==> config.mk <==
export PLATFORM = asap7
export DESIGN_NAME = mem_arbiter_rr
export DESIGN_NICKNAME = d
export VERILOG_FILES = /design/src/rtl/mem_arbiter_rr_pkg.sv /design/src/rtl/mem_arbiter_rr_prio_enc.sv /design/src/rtl/mem_arbiter_rr.sv
export SDC_FILE = /design/constraint.sdc
export NUM_CORES = 1
export LEC_CHECK = 0
export ABC_AREA = 1
export BUFFER_PORTS_ARGS = -buffer_cell BUFx2_ASAP7_75t_R
export CORE_AREA = 2 2 45.2 45.4
export CORNER = TC
export CTS_CLUSTER_SIZE = 16
export DETAILED_ROUTE_END_ITERATION = 7
export DIE_AREA = 0 0 47.2 47.4
export GPL_TIMING_DRIVEN = 0
export SLEW_MARGIN = 25
export SYNTH_ARGS = -nofsm -noshare
export SYNTH_HDL_FRONTEND = slang
export SYNTH_SLANG_ARGS = --single-unit
export TNS_END_PERCENT = 50
==> constraint.sdc <==
# times in ps, capacitances in fF
create_clock -name clk -period 820 [get_ports clk]
set_input_delay 82 -clock clk [delete_from_list [all_inputs] [get_ports clk]]
set_output_delay 82 -clock clk [all_outputs]
set_load 2 [all_outputs]
==> src/rtl/mem_arbiter_rr_pkg.sv <==
// Shared types for the line-granular memory arbiter: FSM states and grant policy.
package rv32i_types;

   typedef enum logic [1:0] {
      IDLE,
      BUSY,
      DONE
   } arb_state_t;

   typedef enum logic {
      ARB_RR,
      ARB_FIXED
   } arb_mode_t;

endpackage

==> src/rtl/mem_arbiter_rr_prio_enc.sv <==
// Rotating priority encoder: first set request at or after start, wrapping modulo N.
module rr_priority_encoder #(
   parameter int unsigned N = 2
) (
   input  logic [N-1:0]         req,
   input  logic [$clog2(N)-1:0] start,
   output logic                 found,
   output logic [$clog2(N)-1:0] idx
);

   localparam int unsigned IW = $clog2(N);

   logic [2*N-1:0] dbl;
   logic [N-1:0]   rot;
   logic [IW-1:0]  off;
   logic [IW:0]    sum;

   // Rotate so bit 0 of rot corresponds to port 'start'.
   assign dbl = {req, req} >> start;
   assign rot = dbl[N-1:0];

   always_comb begin
      found = 1'b0;
      off   = '0;
      for (int unsigned k = 0; k < N; k++) begin
         if (!found && rot[k]) begin
            found = 1'b1;
            off   = IW'(k);
         end
      end
   end

   always_comb begin
      sum = {1'b0, start} + {1'b0, off};
      if (sum >= (IW + 1)'(N)) begin
         sum = sum - (IW + 1)'(N);
      end
      idx = sum[IW-1:0];
   end

endmodule

==> src/rtl/mem_arbiter_rr.sv <==
// N-port cache-line arbiter in front of the single L2 port; one latched transaction at a time.
module mem_arbiter_rr
   import rv32i_types::*;
#(
   parameter int unsigned NUM_PORTS  = 2,
   parameter int unsigned LINE_WIDTH = 256,
   parameter int unsigned ADDR_WIDTH = 32,
   parameter arb_mode_t   ARB_MODE   = ARB_RR
) (
   input  logic                            clk,
   input  logic                            rst,
   input  logic [NUM_PORTS-1:0]            req_read,
   input  logic [NUM_PORTS-1:0]            req_write,
   input  logic [NUM_PORTS*ADDR_WIDTH-1:0] req_address,
   input  logic [NUM_PORTS*LINE_WIDTH-1:0] req_wdata,
   output logic [LINE_WIDTH-1:0]           req_rdata,
   output logic [NUM_PORTS-1:0]            req_resp,
   output logic [ADDR_WIDTH-1:0]           mem_address,
   output logic [LINE_WIDTH-1:0]           mem_wdata,
   output logic                            mem_read,
   output logic                            mem_write,
   input  logic [LINE_WIDTH-1:0]           mem_rdata,
   input  logic                            mem_resp,
   output logic                            grant_valid,
   output logic [$clog2(NUM_PORTS)-1:0]    grant_idx
);

   localparam int unsigned IW = $clog2(NUM_PORTS);

   arb_state_t state_q, state_d;

   logic [IW-1:0]         rr_ptr_q;
   logic [IW-1:0]         grant_idx_q;
   logic [IW-1:0]         ptr_next;
   logic                  mem_read_q, mem_write_q;
   logic [ADDR_WIDTH-1:0] mem_address_q;
   logic [LINE_WIDTH-1:0] mem_wdata_q;

   logic [NUM_PORTS-1:0]  req_any;
   logic [IW-1:0]         enc_start;
   logic                  enc_found;
   logic [IW-1:0]         enc_idx;
   logic                  sel_read, sel_write;
   logic [ADDR_WIDTH-1:0] sel_addr;
   logic [LINE_WIDTH-1:0] sel_wdata;
   logic                  launch, complete;

   assign req_any   = req_read | req_write;
   assign enc_start = (ARB_MODE == ARB_FIXED) ? '0 : rr_ptr_q;

   rr_priority_encoder #(
      .N(NUM_PORTS)
   ) u_enc (
      .req  (req_any),
      .start(enc_start),
      .found(enc_found),
      .idx  (enc_idx)
   );

   always_comb begin
      sel_read  = 1'b0;
      sel_write = 1'b0;
      sel_addr  = '0;
      sel_wdata = '0;
      for (int unsigned i = 0; i < NUM_PORTS; i++) begin
         if (enc_idx == IW'(i)) begin
            sel_read  = req_read[i];
            sel_write = req_write[i];
            sel_addr  = req_address[i*ADDR_WIDTH +: ADDR_WIDTH];
            sel_wdata = req_wdata[i*LINE_WIDTH +: LINE_WIDTH];
         end
      end
   end

   assign launch   = (state_q == IDLE) && enc_found;
   assign complete = (state_q == BUSY) && mem_resp;
   assign ptr_next = (grant_idx_q == IW'(NUM_PORTS - 1)) ? '0 : grant_idx_q + 1'b1;

   always_ff @(posedge clk or posedge rst) begin
      if (rst) begin
         state_q <= IDLE;
      end else begin
         state_q <= state_d;
      end
   end

   // DONE is a mandatory dead cycle so a request the cache has not yet dropped is not re-granted.
   always_comb begin
      state_d = state_q;
      unique case (state_q)
         IDLE:    if (enc_found) state_d = BUSY;
         BUSY:    if (mem_resp) state_d = DONE;
         DONE:    state_d = IDLE;
         default: state_d = IDLE;
      endcase
   end

   always_comb begin
      grant_valid = (state_q == BUSY);
      req_resp    = '0;
      if (state_q == BUSY && mem_resp) begin
         req_resp = NUM_PORTS'(1) << grant_idx_q;
      end
   end

   always_ff @(posedge clk or posedge rst) begin
      if (rst) begin
         grant_idx_q   <= '0;
         rr_ptr_q      <= '0;
         mem_read_q    <= 1'b0;
         mem_write_q   <= 1'b0;
         mem_address_q <= '0;
         mem_wdata_q   <= '0;
      end else if (launch) begin
         grant_idx_q   <= enc_idx;
         // A simultaneous read and write latches as a write only.
         mem_write_q   <= sel_write;
         mem_read_q    <= sel_read & ~sel_write;
         mem_address_q <= sel_addr;
         mem_wdata_q   <= sel_wdata;
      end else if (complete) begin
         mem_read_q    <= 1'b0;
         mem_write_q   <= 1'b0;
         mem_address_q <= '0;
         mem_wdata_q   <= '0;
         if (ARB_MODE == ARB_RR) begin
            rr_ptr_q <= ptr_next;
         end
      end
   end

   assign grant_idx   = grant_idx_q;
   assign mem_read    = mem_read_q;
   assign mem_write   = mem_write_q;
   assign mem_address = mem_address_q;
   assign mem_wdata   = mem_wdata_q;
   assign req_rdata   = mem_rdata;

   a_strobe_excl: assert property (@(posedge clk) disable iff (rst) !(mem_read && mem_write));
   a_resp_onehot: assert property (@(posedge clk) disable iff (rst) $onehot0(req_resp));

endmodule

==> results of run 1 <==
[logic make-up after synthesis]
kind of cell / count (synthesis) / share of synthesized area [%]
other: 1 / 0.0154
DFF: 294 / 39.3
and+or+nand+nor: 302 / 9.36
buffers and inverters: 713 / 15.3
AOI/OAI and AO/OA: 874 / 36.0
[flip-flops by register name, summed over array words and instances (netlist names)]
signal,cells
enc_start,1
mem_wdata,256
mem_read,1
mem_address,32
state_q,2
mem_write,1
grant_idx,1
[cell usage in the layout, fill, tap and decap left out, types with 3 or more instances in the layout]
master	netlist	layout
BUFx16f	0	3
NAND2x1	294	294
BUFx2	409	1703
DFFASRHQNx1	294	294
TIEHIx1	1	294
BUFx24	0	25
BUFx3	5	5
AOI21x1	293	293
OAI21x1	578	578
INVx1	297	296
[final cells by class]
class	count	area (µm²)	share of cell area, %
multi-input cells	1176	129	31.0
flip-flops and latches	294	111	26.9
repair buffers	1295	96.2	23.2
plain buffers	416	30.5	7.35
inverters	297	13.1	3.16
tie cells	294	12.9	3.10
well taps	401	11.7	2.82
clock buffers	28	10.2	2.45
clock inverters	1	0.0729	0.0176
[metrics by stage]
| step | cell area (µm²) | util (%) | hold slack [ps] | setup WS (ps) | total power, µW |
|---|---|---|---|---|---|
| global placement | 391 | 21.0 | 71.5 | 63.1 | 2810 |
| CTS | 414 | 22.2 | 0.000423 | 440 | 3320 |
| finish | 415 | 22.2 | 6.11 | 449 | 3270 |
| global route | 415 | 22.2 | 0.107 | 422 | 3420 |
| detailed placement | 393 | 21.1 | 71.4 | 394 | 2820 |
| floorplan | 296 | - | 75.9 | 339 | 2150 |
[layer usage]
metal / track usage, % / part of all wire [%] / wire length [µm]
M2: 16.7 / 32 / 5560
M3: 14.8 / 39 / 6740
M4: 7.14 / 18 / 3060
M5: 5.89 / 12 / 2030
M6: 0.313 / 0.37 / 65
M7: 0 / 0 / 0
[power breakdown]
| group | switching, µW | internal (µW) | leakage (µW) |
|---|---|---|---|
| Clock | 170 | 277 | 0.0164 |
| Sequential | 57.5 | 718 | 0.0499 |
| Combinational | 1360 | 693 | 0.221 |
| Total | 1580 | 1690 | 0.287 |
[worst reg2reg max path: cells and delay by family, from the launching register on]
family / cells / stage delay [ps]
compound gates: 3 / 51
buf+inv: 6 / 230
flops: 1 / 53
simple gates: 1 / 13
[final timing paths]
check / to / startpoint / slack, ps / cells after the start
worst min register to register: mem_wdata[160] / mem_wdata[160] / 72 / 3
max in group asynchronous: mem_wdata[108] / rst / 541 / 6
min in group asynchronous: mem_wdata[252] / rst / 21 / 3
worst min-delay path: mem_wdata[201] / req_wdata[201] / 6 / 3
worst max register to register: mem_wdata[98] / enc_start / 449 / 10
worst max-delay path: mem_wdata[98] / enc_start / 449 / 10
[what timing repair did]
item / 4_1_cts / 5_1_grt
endpoints found under the hold margin: 143 / 4
resized for setup: 0 / 0
endpoints found under the setup margin: 0 / 0
hold buffers: 154 / 4
==> qor.txt, run 1 <==
Crit. End Element - flip-flop
Hold crit path type - in2reg
Synth Warn # - 1
N_diodes - 0
Tmin final - 371 ps
Clk slew on worst S/H paths - 14 ps
Clk_skew - 9.16 ps
RSZ-0062 raised after global routing - false
Antenna viol nets, final - 0
Final hold violation count - 0
Cell variety after synth - 16
Post-synthesis cell count - 2184
Leak pwr - 0.287 µW
Synth top area share - 39.3%
Post-synth top flop - DFFASRHQNx1
IO Count - 1389
FF+latch count, synth - 294
Final Max Tran Viols - 0
Area growth, synth to finish - 46.2%
Clock Tree Root - BUFx16f
GP Congestion - 0.606
Drt initial violations - 360
IO Port Bufs - 1132
Worst path cell trace - BUFx2 > NAND2x1 > BUFx3 > OAI21x1 > BUFx3 > BUFx2 > BUFx2 > OAI21x1 > OAI21x1 > BUFx2
Async set-reset flop share out of synthesis - 100%
Data arrival, critical path - 434 ps
Startpoint types - flip-flop
Critical path class - reg2reg
Gr usage total - 8.90%
Peak VDD IR - 0.00277 V
Commonest cells post-synth - OAI21x1, BUFx2, INVx1
Clock latency on the worst-skew pair - 87 ps
Starting Density - 15.2%
CP max stage cell - BUFx2
Vias/cell - 6.65
Worst path max stage delay - 54 ps
CP Data Required Time - 882 ps
Fillcell total - 8008
Final Non-Filler Cells - 4202
CP Buf/Inv Count - 6
H-Tree Depth - 1
Die Wd - 47.2 µm
Final setup violation count - 0
Setup total negative slack - 0 ps
Period utilization - 45.3%
Maxcap violations - 0
Top cell family by delay on the critical path - buffers and inverters
CP max FO - 10
Synth top area cells - DFFASRHQNx1, OAI21x1, AOI21x1
Avg WL per Cell - 4.16 µm
Hpwl dp - 15600 µm
Post-route DRC - 0
Share of post-route cells with drive strength above 1 - 45.9%
CTS tree - built
Relative slew slack - 42.9%
Die height - 47.4 µm
Die ar. - 2240 µm²
Cell taking the most area after synthesis - DFFASRHQNx1
Number of global-route vias before repair - 25.6k
Nets - 4635
Total setup buffers inserted after CTS - 0
Routed vias - 28.0k
Drt pass-1 iters - 4
Placed insts - 4015
Sequential fraction of the synthesis area - 39.3%
Cts bufs inserted - 22
Avg Cell Area, Syn - 0.130 µm²
Most frequent cell after synthesis - OAI21x1
Core Box Area - 1860 µm²
Congestion Overflow GR - 0
First-pass GRT wire length - 22500 µm
Clk sink count - 294
Power density cells - 7890 nW/µm²
Clk buf depth - 3
Outcome - finished clean
Fmax - 2690 MHz
Worst slew pin tran - 183 ps
Site Rows - 160
Mapped Area - 283 µm²
Largest net degree at the start of global routing - 70
Routed wire length - 17500 µm
CP most frequent cell - BUFx2
No activity file was read; power rests on OpenSTA's default activity.
==> run 2: changes to the inputs <==
--- a/config.mk
+++ b/config.mk
@@ -5,13 +5,13 @@
 export SDC_FILE = /design/constraint.sdc
 export NUM_CORES = 1
 export LEC_CHECK = 0
-export ABC_AREA = 1
+export ABC_AREA = 0
 export BUFFER_PORTS_ARGS = -buffer_cell BUFx2_ASAP7_75t_R
-export CORE_AREA = 2 2 45.2 45.4
+export CORE_AREA = 2 2 44.9 45.1
 export CORNER = TC
 export CTS_CLUSTER_SIZE = 16
 export DETAILED_ROUTE_END_ITERATION = 7
-export DIE_AREA = 0 0 47.2 47.4
+export DIE_AREA = 0 0 46.9 47.1
 export GPL_TIMING_DRIVEN = 0
 export SLEW_MARGIN = 25
 export SYNTH_ARGS = -nofsm -noshare
==> constraint.sdc (replaced) <==
# times in ps, capacitances in fF
create_clock -name clk -period 310 [get_ports clk]
set_input_delay 31 -clock clk [delete_from_list [all_inputs] [get_ports clk]]
set_output_delay 31 -clock clk [all_outputs]
set_load 2 [all_outputs]
==> run 2 against run 1 <==
The run now ends with negative hold slack unresolved. Via count increased by 3.7%. Worst setup slack got worse by 440 ps. Sequential share of layout area decreased by 0.61 points. First-iteration DRC count increased by 120%. Sequential power increased to 2.5 times the previous value. Design area increased by 2.3%. Non-clock buffer count increased by 1092. Clock power increased to 2.7 times the previous value. Wire length increased by 5.6%. Global-route usage about the same. Combinational power increased by 120%. Core utilization increased by 0.84 points. Critical endpoint is now mem_address[27].
==> qor.txt, run 2 <==
Outcome - finished, violations left (was finished clean)
Violated checks - negative hold slack
Startpoint types - flip-flop (unchanged)
Power density cells - 18100 nW/µm² (was 7890 nW/µm²)
Drt initial violations - 796 (was 360)
H-Tree Depth - 1 (unchanged)
Post-synthesis cell count - 1253 (was 2184)
GP Congestion - 0.608 (was 0.606)
Async set-reset flop share out of synthesis - 100% (unchanged)
Area growth, synth to finish - 104% (was 46.2%)
IO Port Bufs - 1132 (unchanged)
Max reg flops - 256 (unchanged)
Crit. End Element - flip-flop (unchanged)
Data arrival, critical path - 362 ps (was 434 ps)
Commonest cells post-synth - INVx1, DFFASRHQNx1, AO222x2 (was OAI21x1, BUFx2, INVx1)
Share of post-route cells with drive strength above 1 - 77.8% (was 45.9%)
Tmin final - 299 ps (was 371 ps)
Hpwl dp - 15200 µm (was 15600 µm)
Sequential fraction of the synthesis area - 53.7% (was 39.3%)
RSZ-0062 raised after global routing - true (was false)
Synth Warn # - 1 (unchanged)
Largest net degree at the start of global routing - 83 (was 70)
Final setup violation count - 0 (unchanged)
Most frequent cells in the layout - BUFx2, INVx1, DFFASRHQNx1, TIEHIx1, AO222x2 (was BUFx2, OAI21x1, INVx1)
Die Wd - 46.9 µm (was 47.2 µm)
Die height - 47.1 µm (was 47.4 µm)
Congestion Overflow GR - 0 (unchanged)
IO Count - 1389 (unchanged)
Clk buf depth - 3 (unchanged)
Gr usage total - 8.93% (was 8.90%)
Mapped Area - 208 µm² (was 283 µm²)
Vias/cell - 6.55 (was 6.65)
Worst slew pin tran - 215 ps (was 183 ps)
Commonest non-fill, non-tap cell in the layout - BUFx2 (unchanged)
Core Box Area - 1840 µm² (was 1860 µm²)
Die ar. - 2210 µm² (was 2240 µm²)
Site Rows - 159 (was 160)
Fmax - 3340 MHz (was 2690 MHz)
Wire length on M3 - 7040 µm (was 6740 µm)
Cell variety after synth - 20 (was 16)
Critical path class - reg2reg (unchanged)
Clk_skew - 9.19 ps (was 9.16 ps)
Final hold violation count - 1 (was 0)
Avg Cell Area, Syn - 0.166 µm² (was 0.130 µm²)
CTS tree - built (unchanged)
M2 WL - 5730 µm (was 5560 µm)
Most frequent cell after synthesis - INVx1 (was OAI21x1)
Clock latency on the worst-skew pair - 85 ps (was 87 ps)
Peak VDD IR - 0.00909 V (was 0.00277 V)
Nets - 4863 (was 4635)
First-pass GRT wire length - 21700 µm (was 22500 µm)
CP Data Required Time - 373 ps (was 882 ps)
Drt pass-1 iters - 6 (was 4)
WL M4 - 3670 µm (was 3060 µm)
FF+latch count, synth - 294 (unchanged)
Post-route DRC - 0 (unchanged)
Core Util, Final - 23.1% (was 22.2%)
CP max FO - 10 (unchanged)
Clk slew on worst S/H paths - 14 ps (about the same)
Leak pwr - 0.326 µW (was 0.287 µW)
Synth top area share - 53.7% (was 39.3%)
Period utilization - 96.5% (was 45.3%)
N_diodes - 0 (unchanged)
Starting Density - 11.3% (was 15.2%)
Clock Tree Root - BUFx16f (unchanged)
Post-synth top flop - DFFASRHQNx1 (unchanged)
Maxcap violations - 0 (unchanged)
Synth top area cells - DFFASRHQNx1, AO222x2, BUFx2 (was DFFASRHQNx1, OAI21x1, AOI21x1)
Worst Hold Slack - -1.54 ps (was 6.11 ps)
Routed vias - 29.0k (was 28.0k)
Relative slew slack - 32.8% (was 42.9%)
Hold crit path type - in2reg (unchanged)
Routed wire length - 18400 µm (was 17500 µm)
Clk sink count - 294 (unchanged)
Antenna viol nets, final - 0 (unchanged)
Cell taking the most area after synthesis - DFFASRHQNx1 (unchanged)
Cts bufs inserted - 23 (was 22)
Final Max Tran Viols - 0 (unchanged)
Number of global-route vias before repair - 22.4k (was 25.6k)
Tot Pwr - 7660 µW (was 3270 µW)
Avg WL per Cell - 4.17 µm (was 4.16 µm)
==> run 2: layer usage <==
metal	share of wire, %	GRT usage (%)
M4	20	9.09
M7	0	0
M3	38	13.3
M6	0	0.129
M2	31	16.0
M5	11	6.87
==> run 2: cells by family after synthesis <==
| group | count (synthesis) | synth area share, % |
|---|---|---|
| compound gates | 295 | 24.6 |
| simple gates | 15 | 0.660 |
| other cells | 1 | 0.0211 |
| flops | 294 | 53.7 |
| buf+inv | 648 | 21.0 |
==> run 2: per-stage QoR <==
step                setup WS (ps)  setup TNS (ps)  instances  instance area, µm²  hold slack, ps
floorplan                    18.2               0       1546                 220            44.5
global placement             -209          -34384       3076                 315            61.2
detailed placement           16.3               0       3079                 316            52.1
CTS                          1.14               0       3733                 372           -48.4
global route                -9.46            -283       4427                 424           -1.88
finish                       10.8               0       4427                 424           -1.54
==> run 2: final timing paths <==
| kind | cells after the start | slack, ps | from | end |
|---|---|---|---|---|
| setup / recovery | 7 | 11 | enc_start | mem_address[27] |
| hold / removal | 3 | -2 | req_wdata[61] | mem_wdata[61] |
| setup reg to reg | 7 | 11 | enc_start | mem_address[27] |
| hold reg to reg | 1 | 63 | grant_idx | grant_idx |
| max in group asynchronous | 9 | 42 | rst | mem_wdata[94] |
| min in group asynchronous | 6 | 21 | rst | mem_wdata[122] |
==> run 2: cell type report <==
type	count	area, µm²
buffer	351	30.8
inverter	297	13.2
multi-input combinational	311	52.7
timing repair buffer	2452	181
tie	294	12.9
clock inverter	5	0.496
tap	398	11.6
clock buffer	25	10.1
sequential	294	111
fill	7174	1410
==> run 2: power by group <==
group          internal (µW)  switching [µW]  leakage [µW]  total, µW
combinational           2230            2260         0.260       4500
sequential              1800             153        0.0489       1960
clock                    746             458        0.0171       1200
==> run 2: critical path, stage by stage, from the launching register on <==
cell and delay, ps:
DFFASRHQNx1 68, INVx1 15, NAND2x1 17, AND3x1 30, BUFx6f 24, BUFx6f 24
BUFx6f 38, AO222x2 30
==> run 2: timing repair <==
| action | CTS | global route |
|---|---|---|
| endpoints found under the setup margin | 2 | 110 |
| gates cloned | 0 | 3 |
| setup buffers | 1 | 6 |
| hold buffers | 623 | 683 |
| pin swaps | 1 | 1 |
| endpoints found under the hold margin | 387 | 290 |
==> run 3: changes to the inputs <==
--- a/config.mk
+++ b/config.mk
@@ -5,13 +5,13 @@
 export SDC_FILE = /design/constraint.sdc
 export NUM_CORES = 1
 export LEC_CHECK = 0
-export ABC_AREA = 0
+export ABC_AREA = 1
 export BUFFER_PORTS_ARGS = -buffer_cell BUFx2_ASAP7_75t_R
-export CORE_AREA = 2 2 44.9 45.1
+export CORE_AREA = 2 2 45.2 45.4
 export CORNER = TC
 export CTS_CLUSTER_SIZE = 16
 export DETAILED_ROUTE_END_ITERATION = 7
-export DIE_AREA = 0 0 46.9 47.1
+export DIE_AREA = 0 0 47.2 47.4
 export GPL_TIMING_DRIVEN = 0
 export SLEW_MARGIN = 25
 export SYNTH_ARGS = -nofsm -noshare
==> run 3 against run 2 <==
Design area grew 26%. Combinational power grew 35%. Critical path type unchanged. Wire length grew 5.1%. Cell count grew 30%. The run now ends clean. Register-to-register slack lost 2 ps. Largest power group unchanged.
==> qor.txt, run 3 (synthesis gave the netlist of run 1 again) <==
Relative slew slack - 18.1% (was 32.8%)
Clock Tree Root - BUFx16f (unchanged)
Hold crit path type - in2reg (unchanged)
Sequential cell area - 111 µm² (unchanged)
H-Tree Depth - 1 (unchanged)
Worst slew pin tran - 262 ps (was 215 ps)
Antenna viol nets, final - 0 (unchanged)
GP Congestion - 0.594 (was 0.608)
Clk buf depth - 3 (unchanged)
IO Port Bufs - 1132 (unchanged)
Starting Density - 15.2% (was 11.3%)
Congestion Overflow GR - 0 (unchanged)
First-pass GRT wire length - 23600 µm (was 21700 µm)
CTS tree - built (unchanged)
Clk sink count - 294 (unchanged)
Final setup violation count - 0 (unchanged)
Die Wd - 47.2 µm (was 46.9 µm)
Startpoint types - flip-flop (unchanged)
Fmax - 3320 MHz (was 3340 MHz)
Setup WS pre-CTS - -77.0 ps (was 16.3 ps)
Die ar. - 2240 µm² (was 2210 µm²)
Fillcell total - 7866 (was 7174)
Drt pass-1 iters - 4 (was 6)
N_diodes - 0 (unchanged)
Outcome - finished clean (was finished, violations left)
Maxcap violations - 0 (unchanged)
Final Max Tran Viols - 0 (unchanged)
Core Box Area - 1860 µm² (was 1840 µm²)
Crit. End Element - flip-flop (unchanged)
Largest net degree at the start of global routing - 76 (was 83)
CP max FO - 10 (unchanged)
Critical path class - reg2reg (unchanged)
Share of post-route cells with drive strength above 1 - 61.6% (was 77.8%)
Site Rows - 160 (was 159)
Period utilization - 97.1% (was 96.5%)
Clock latency on the worst-skew pair - 88 ps (was 85 ps)
Clk slew on worst S/H paths - 15 ps (was 14 ps)
Vias/cell - 6.24 (was 6.55)
Area after DPL - 392 µm² (was 316 µm²)
Clk_skew - 6.14 ps (was 9.19 ps)
Fin area - 534 µm² (was 424 µm²)
Final worst slack - 9.04 ps (was 10.8 ps)
Placed insts - 4014 (was 3079)
Routed wire length - 19400 µm (was 18400 µm)
Hpwl dp - 15600 µm (was 15200 µm)
IO Count - 1389 (unchanged)
Multi-input logic area - 129 µm² (was 52.7 µm²)
RSZ-0062 raised after global routing - true (unchanged)
Area growth, synth to finish - 88.2% (was 104%)
Final Non-Filler Cells - 5758 (was 4427)
Commonest non-fill, non-tap cell in the layout - BUFx2 (unchanged)
Avg WL per Cell - 3.37 µm (was 4.17 µm)
Die height - 47.4 µm (was 47.1 µm)
Number of global-route vias before repair - 28.7k (was 22.4k)
Cts bufs inserted - 23 (unchanged)
Peak VDD IR - 0.00855 V (was 0.00909 V)
Most frequent cells in the layout - BUFx2, OAI21x1, INVx1 (was BUFx2, INVx1, DFFASRHQNx1, TIEHIx1, AO222x2)
Max reg flops - 256 (unchanged)
Nets - 6190 (was 4863)
Final hold violation count - 0 (was 1)
Drt initial violations - 460 (was 796)
Setup total negative slack - 0 ps (unchanged)
Power density cells - 17600 nW/µm² (was 18100 nW/µm²)
Routed vias - 36.0k (was 29.0k)
Leak pwr - 0.406 µW (was 0.326 µW)
Post-route DRC - 0 (unchanged)
CP Data Required Time - 378 ps (was 373 ps)
Tmin final - 301 ps (was 299 ps)
Gr usage total - 9.27% (was 8.93%)
Data arrival, critical path - 369 ps (was 362 ps)
run 3: cell types whose count changed in the layout (fill, tap and decap cells not counted), sizes merged, moves of 4 or more:
| cell | change |
|---|---|
| OAI21 | +577 |
| AOI21 | +291 |
| NAND2 | +291 |
| AO222 | -288 |
| AND2 | -5 |
| NOR2 | +4 |
| BUF | +464 |
run 3: stage by stage:
| stage | power, µW | util [%] | hold slack (ps) |
|---|---|---|---|
| final | 9370 | 28.6 | 1.43 |
| after global routing | 9780 | 28.6 | -0.222 |
| after CTS | 9100 | 25.0 | -63.3 |
| after detailed placement | 7470 | 21.1 | 48.4 |
| after global placement | 7440 | 21.0 | 53.8 |
| after floorplan | 5680 | - | 35.4 |
run 3: where the power goes:
part           internal (µW)  switching [µW]  total [µW]
Clock                    757             480        1240
Sequential              1900             155        2060
Combinational           2290            3790        6080
run 3: layout make-up:
type | count | area share [%]
tie cells | 294 | 2.41
well taps | 401 | 2.19
inverters | 297 | 2.46
flip-flops and latches | 294 | 20.9
clock inverters | 4 | 0.0847
repair buffers | 2850 | 39.3
multi-input cells | 1176 | 24.1
clock buffers | 27 | 1.94
plain buffers | 415 | 6.68
run 3: timing repair:
action	in CTS	in global routing
setup endpoints to repair	222	324
hold buffers	813	895
pin swaps	1	4
gates cloned	1	0
setup buffers	5	1
gates resized for setup	130	72
endpoints found under the hold margin	424	282
run 3: final timing paths:
check	from	endpoint	slack [ps]	cells after the start
setup reg to reg	enc_start	mem_wdata[225]	9	10
max in group asynchronous	rst	mem_wdata[26]	44	8
min in group asynchronous	rst	mem_wdata[157]	17	6
setup / recovery	enc_start	mem_wdata[225]	9	10
hold / removal	req_wdata[402]	mem_wdata[146]	1	5
hold reg to reg	mem_wdata[118]	mem_wdata[118]	71	3
run 3: metal layers:
layer / GRT usage (%) / vias to the layer above / wire length [µm]
M4: 6.72 / 891 / 2980
M7: 0 / - / 0
M1: - / 12760 / -
M2: 17.5 / 18835 / 6180
M6: 0.232 / 6 / 28
M3: 16.6 / 3455 / 8570
M5: 5.18 / 10 / 1620
run 3: worst max-delay path: stages, from the launching register on:
cell	delay [ps]
DFFASRHQNx1	54
BUFx3	27
NAND2x1	13
BUFx6f	28
OAI21x1	13
BUFx6f	26
BUFx3	23
BUFx2	41
OAI21x1	17
BUFx2	24
OAI21x1	12
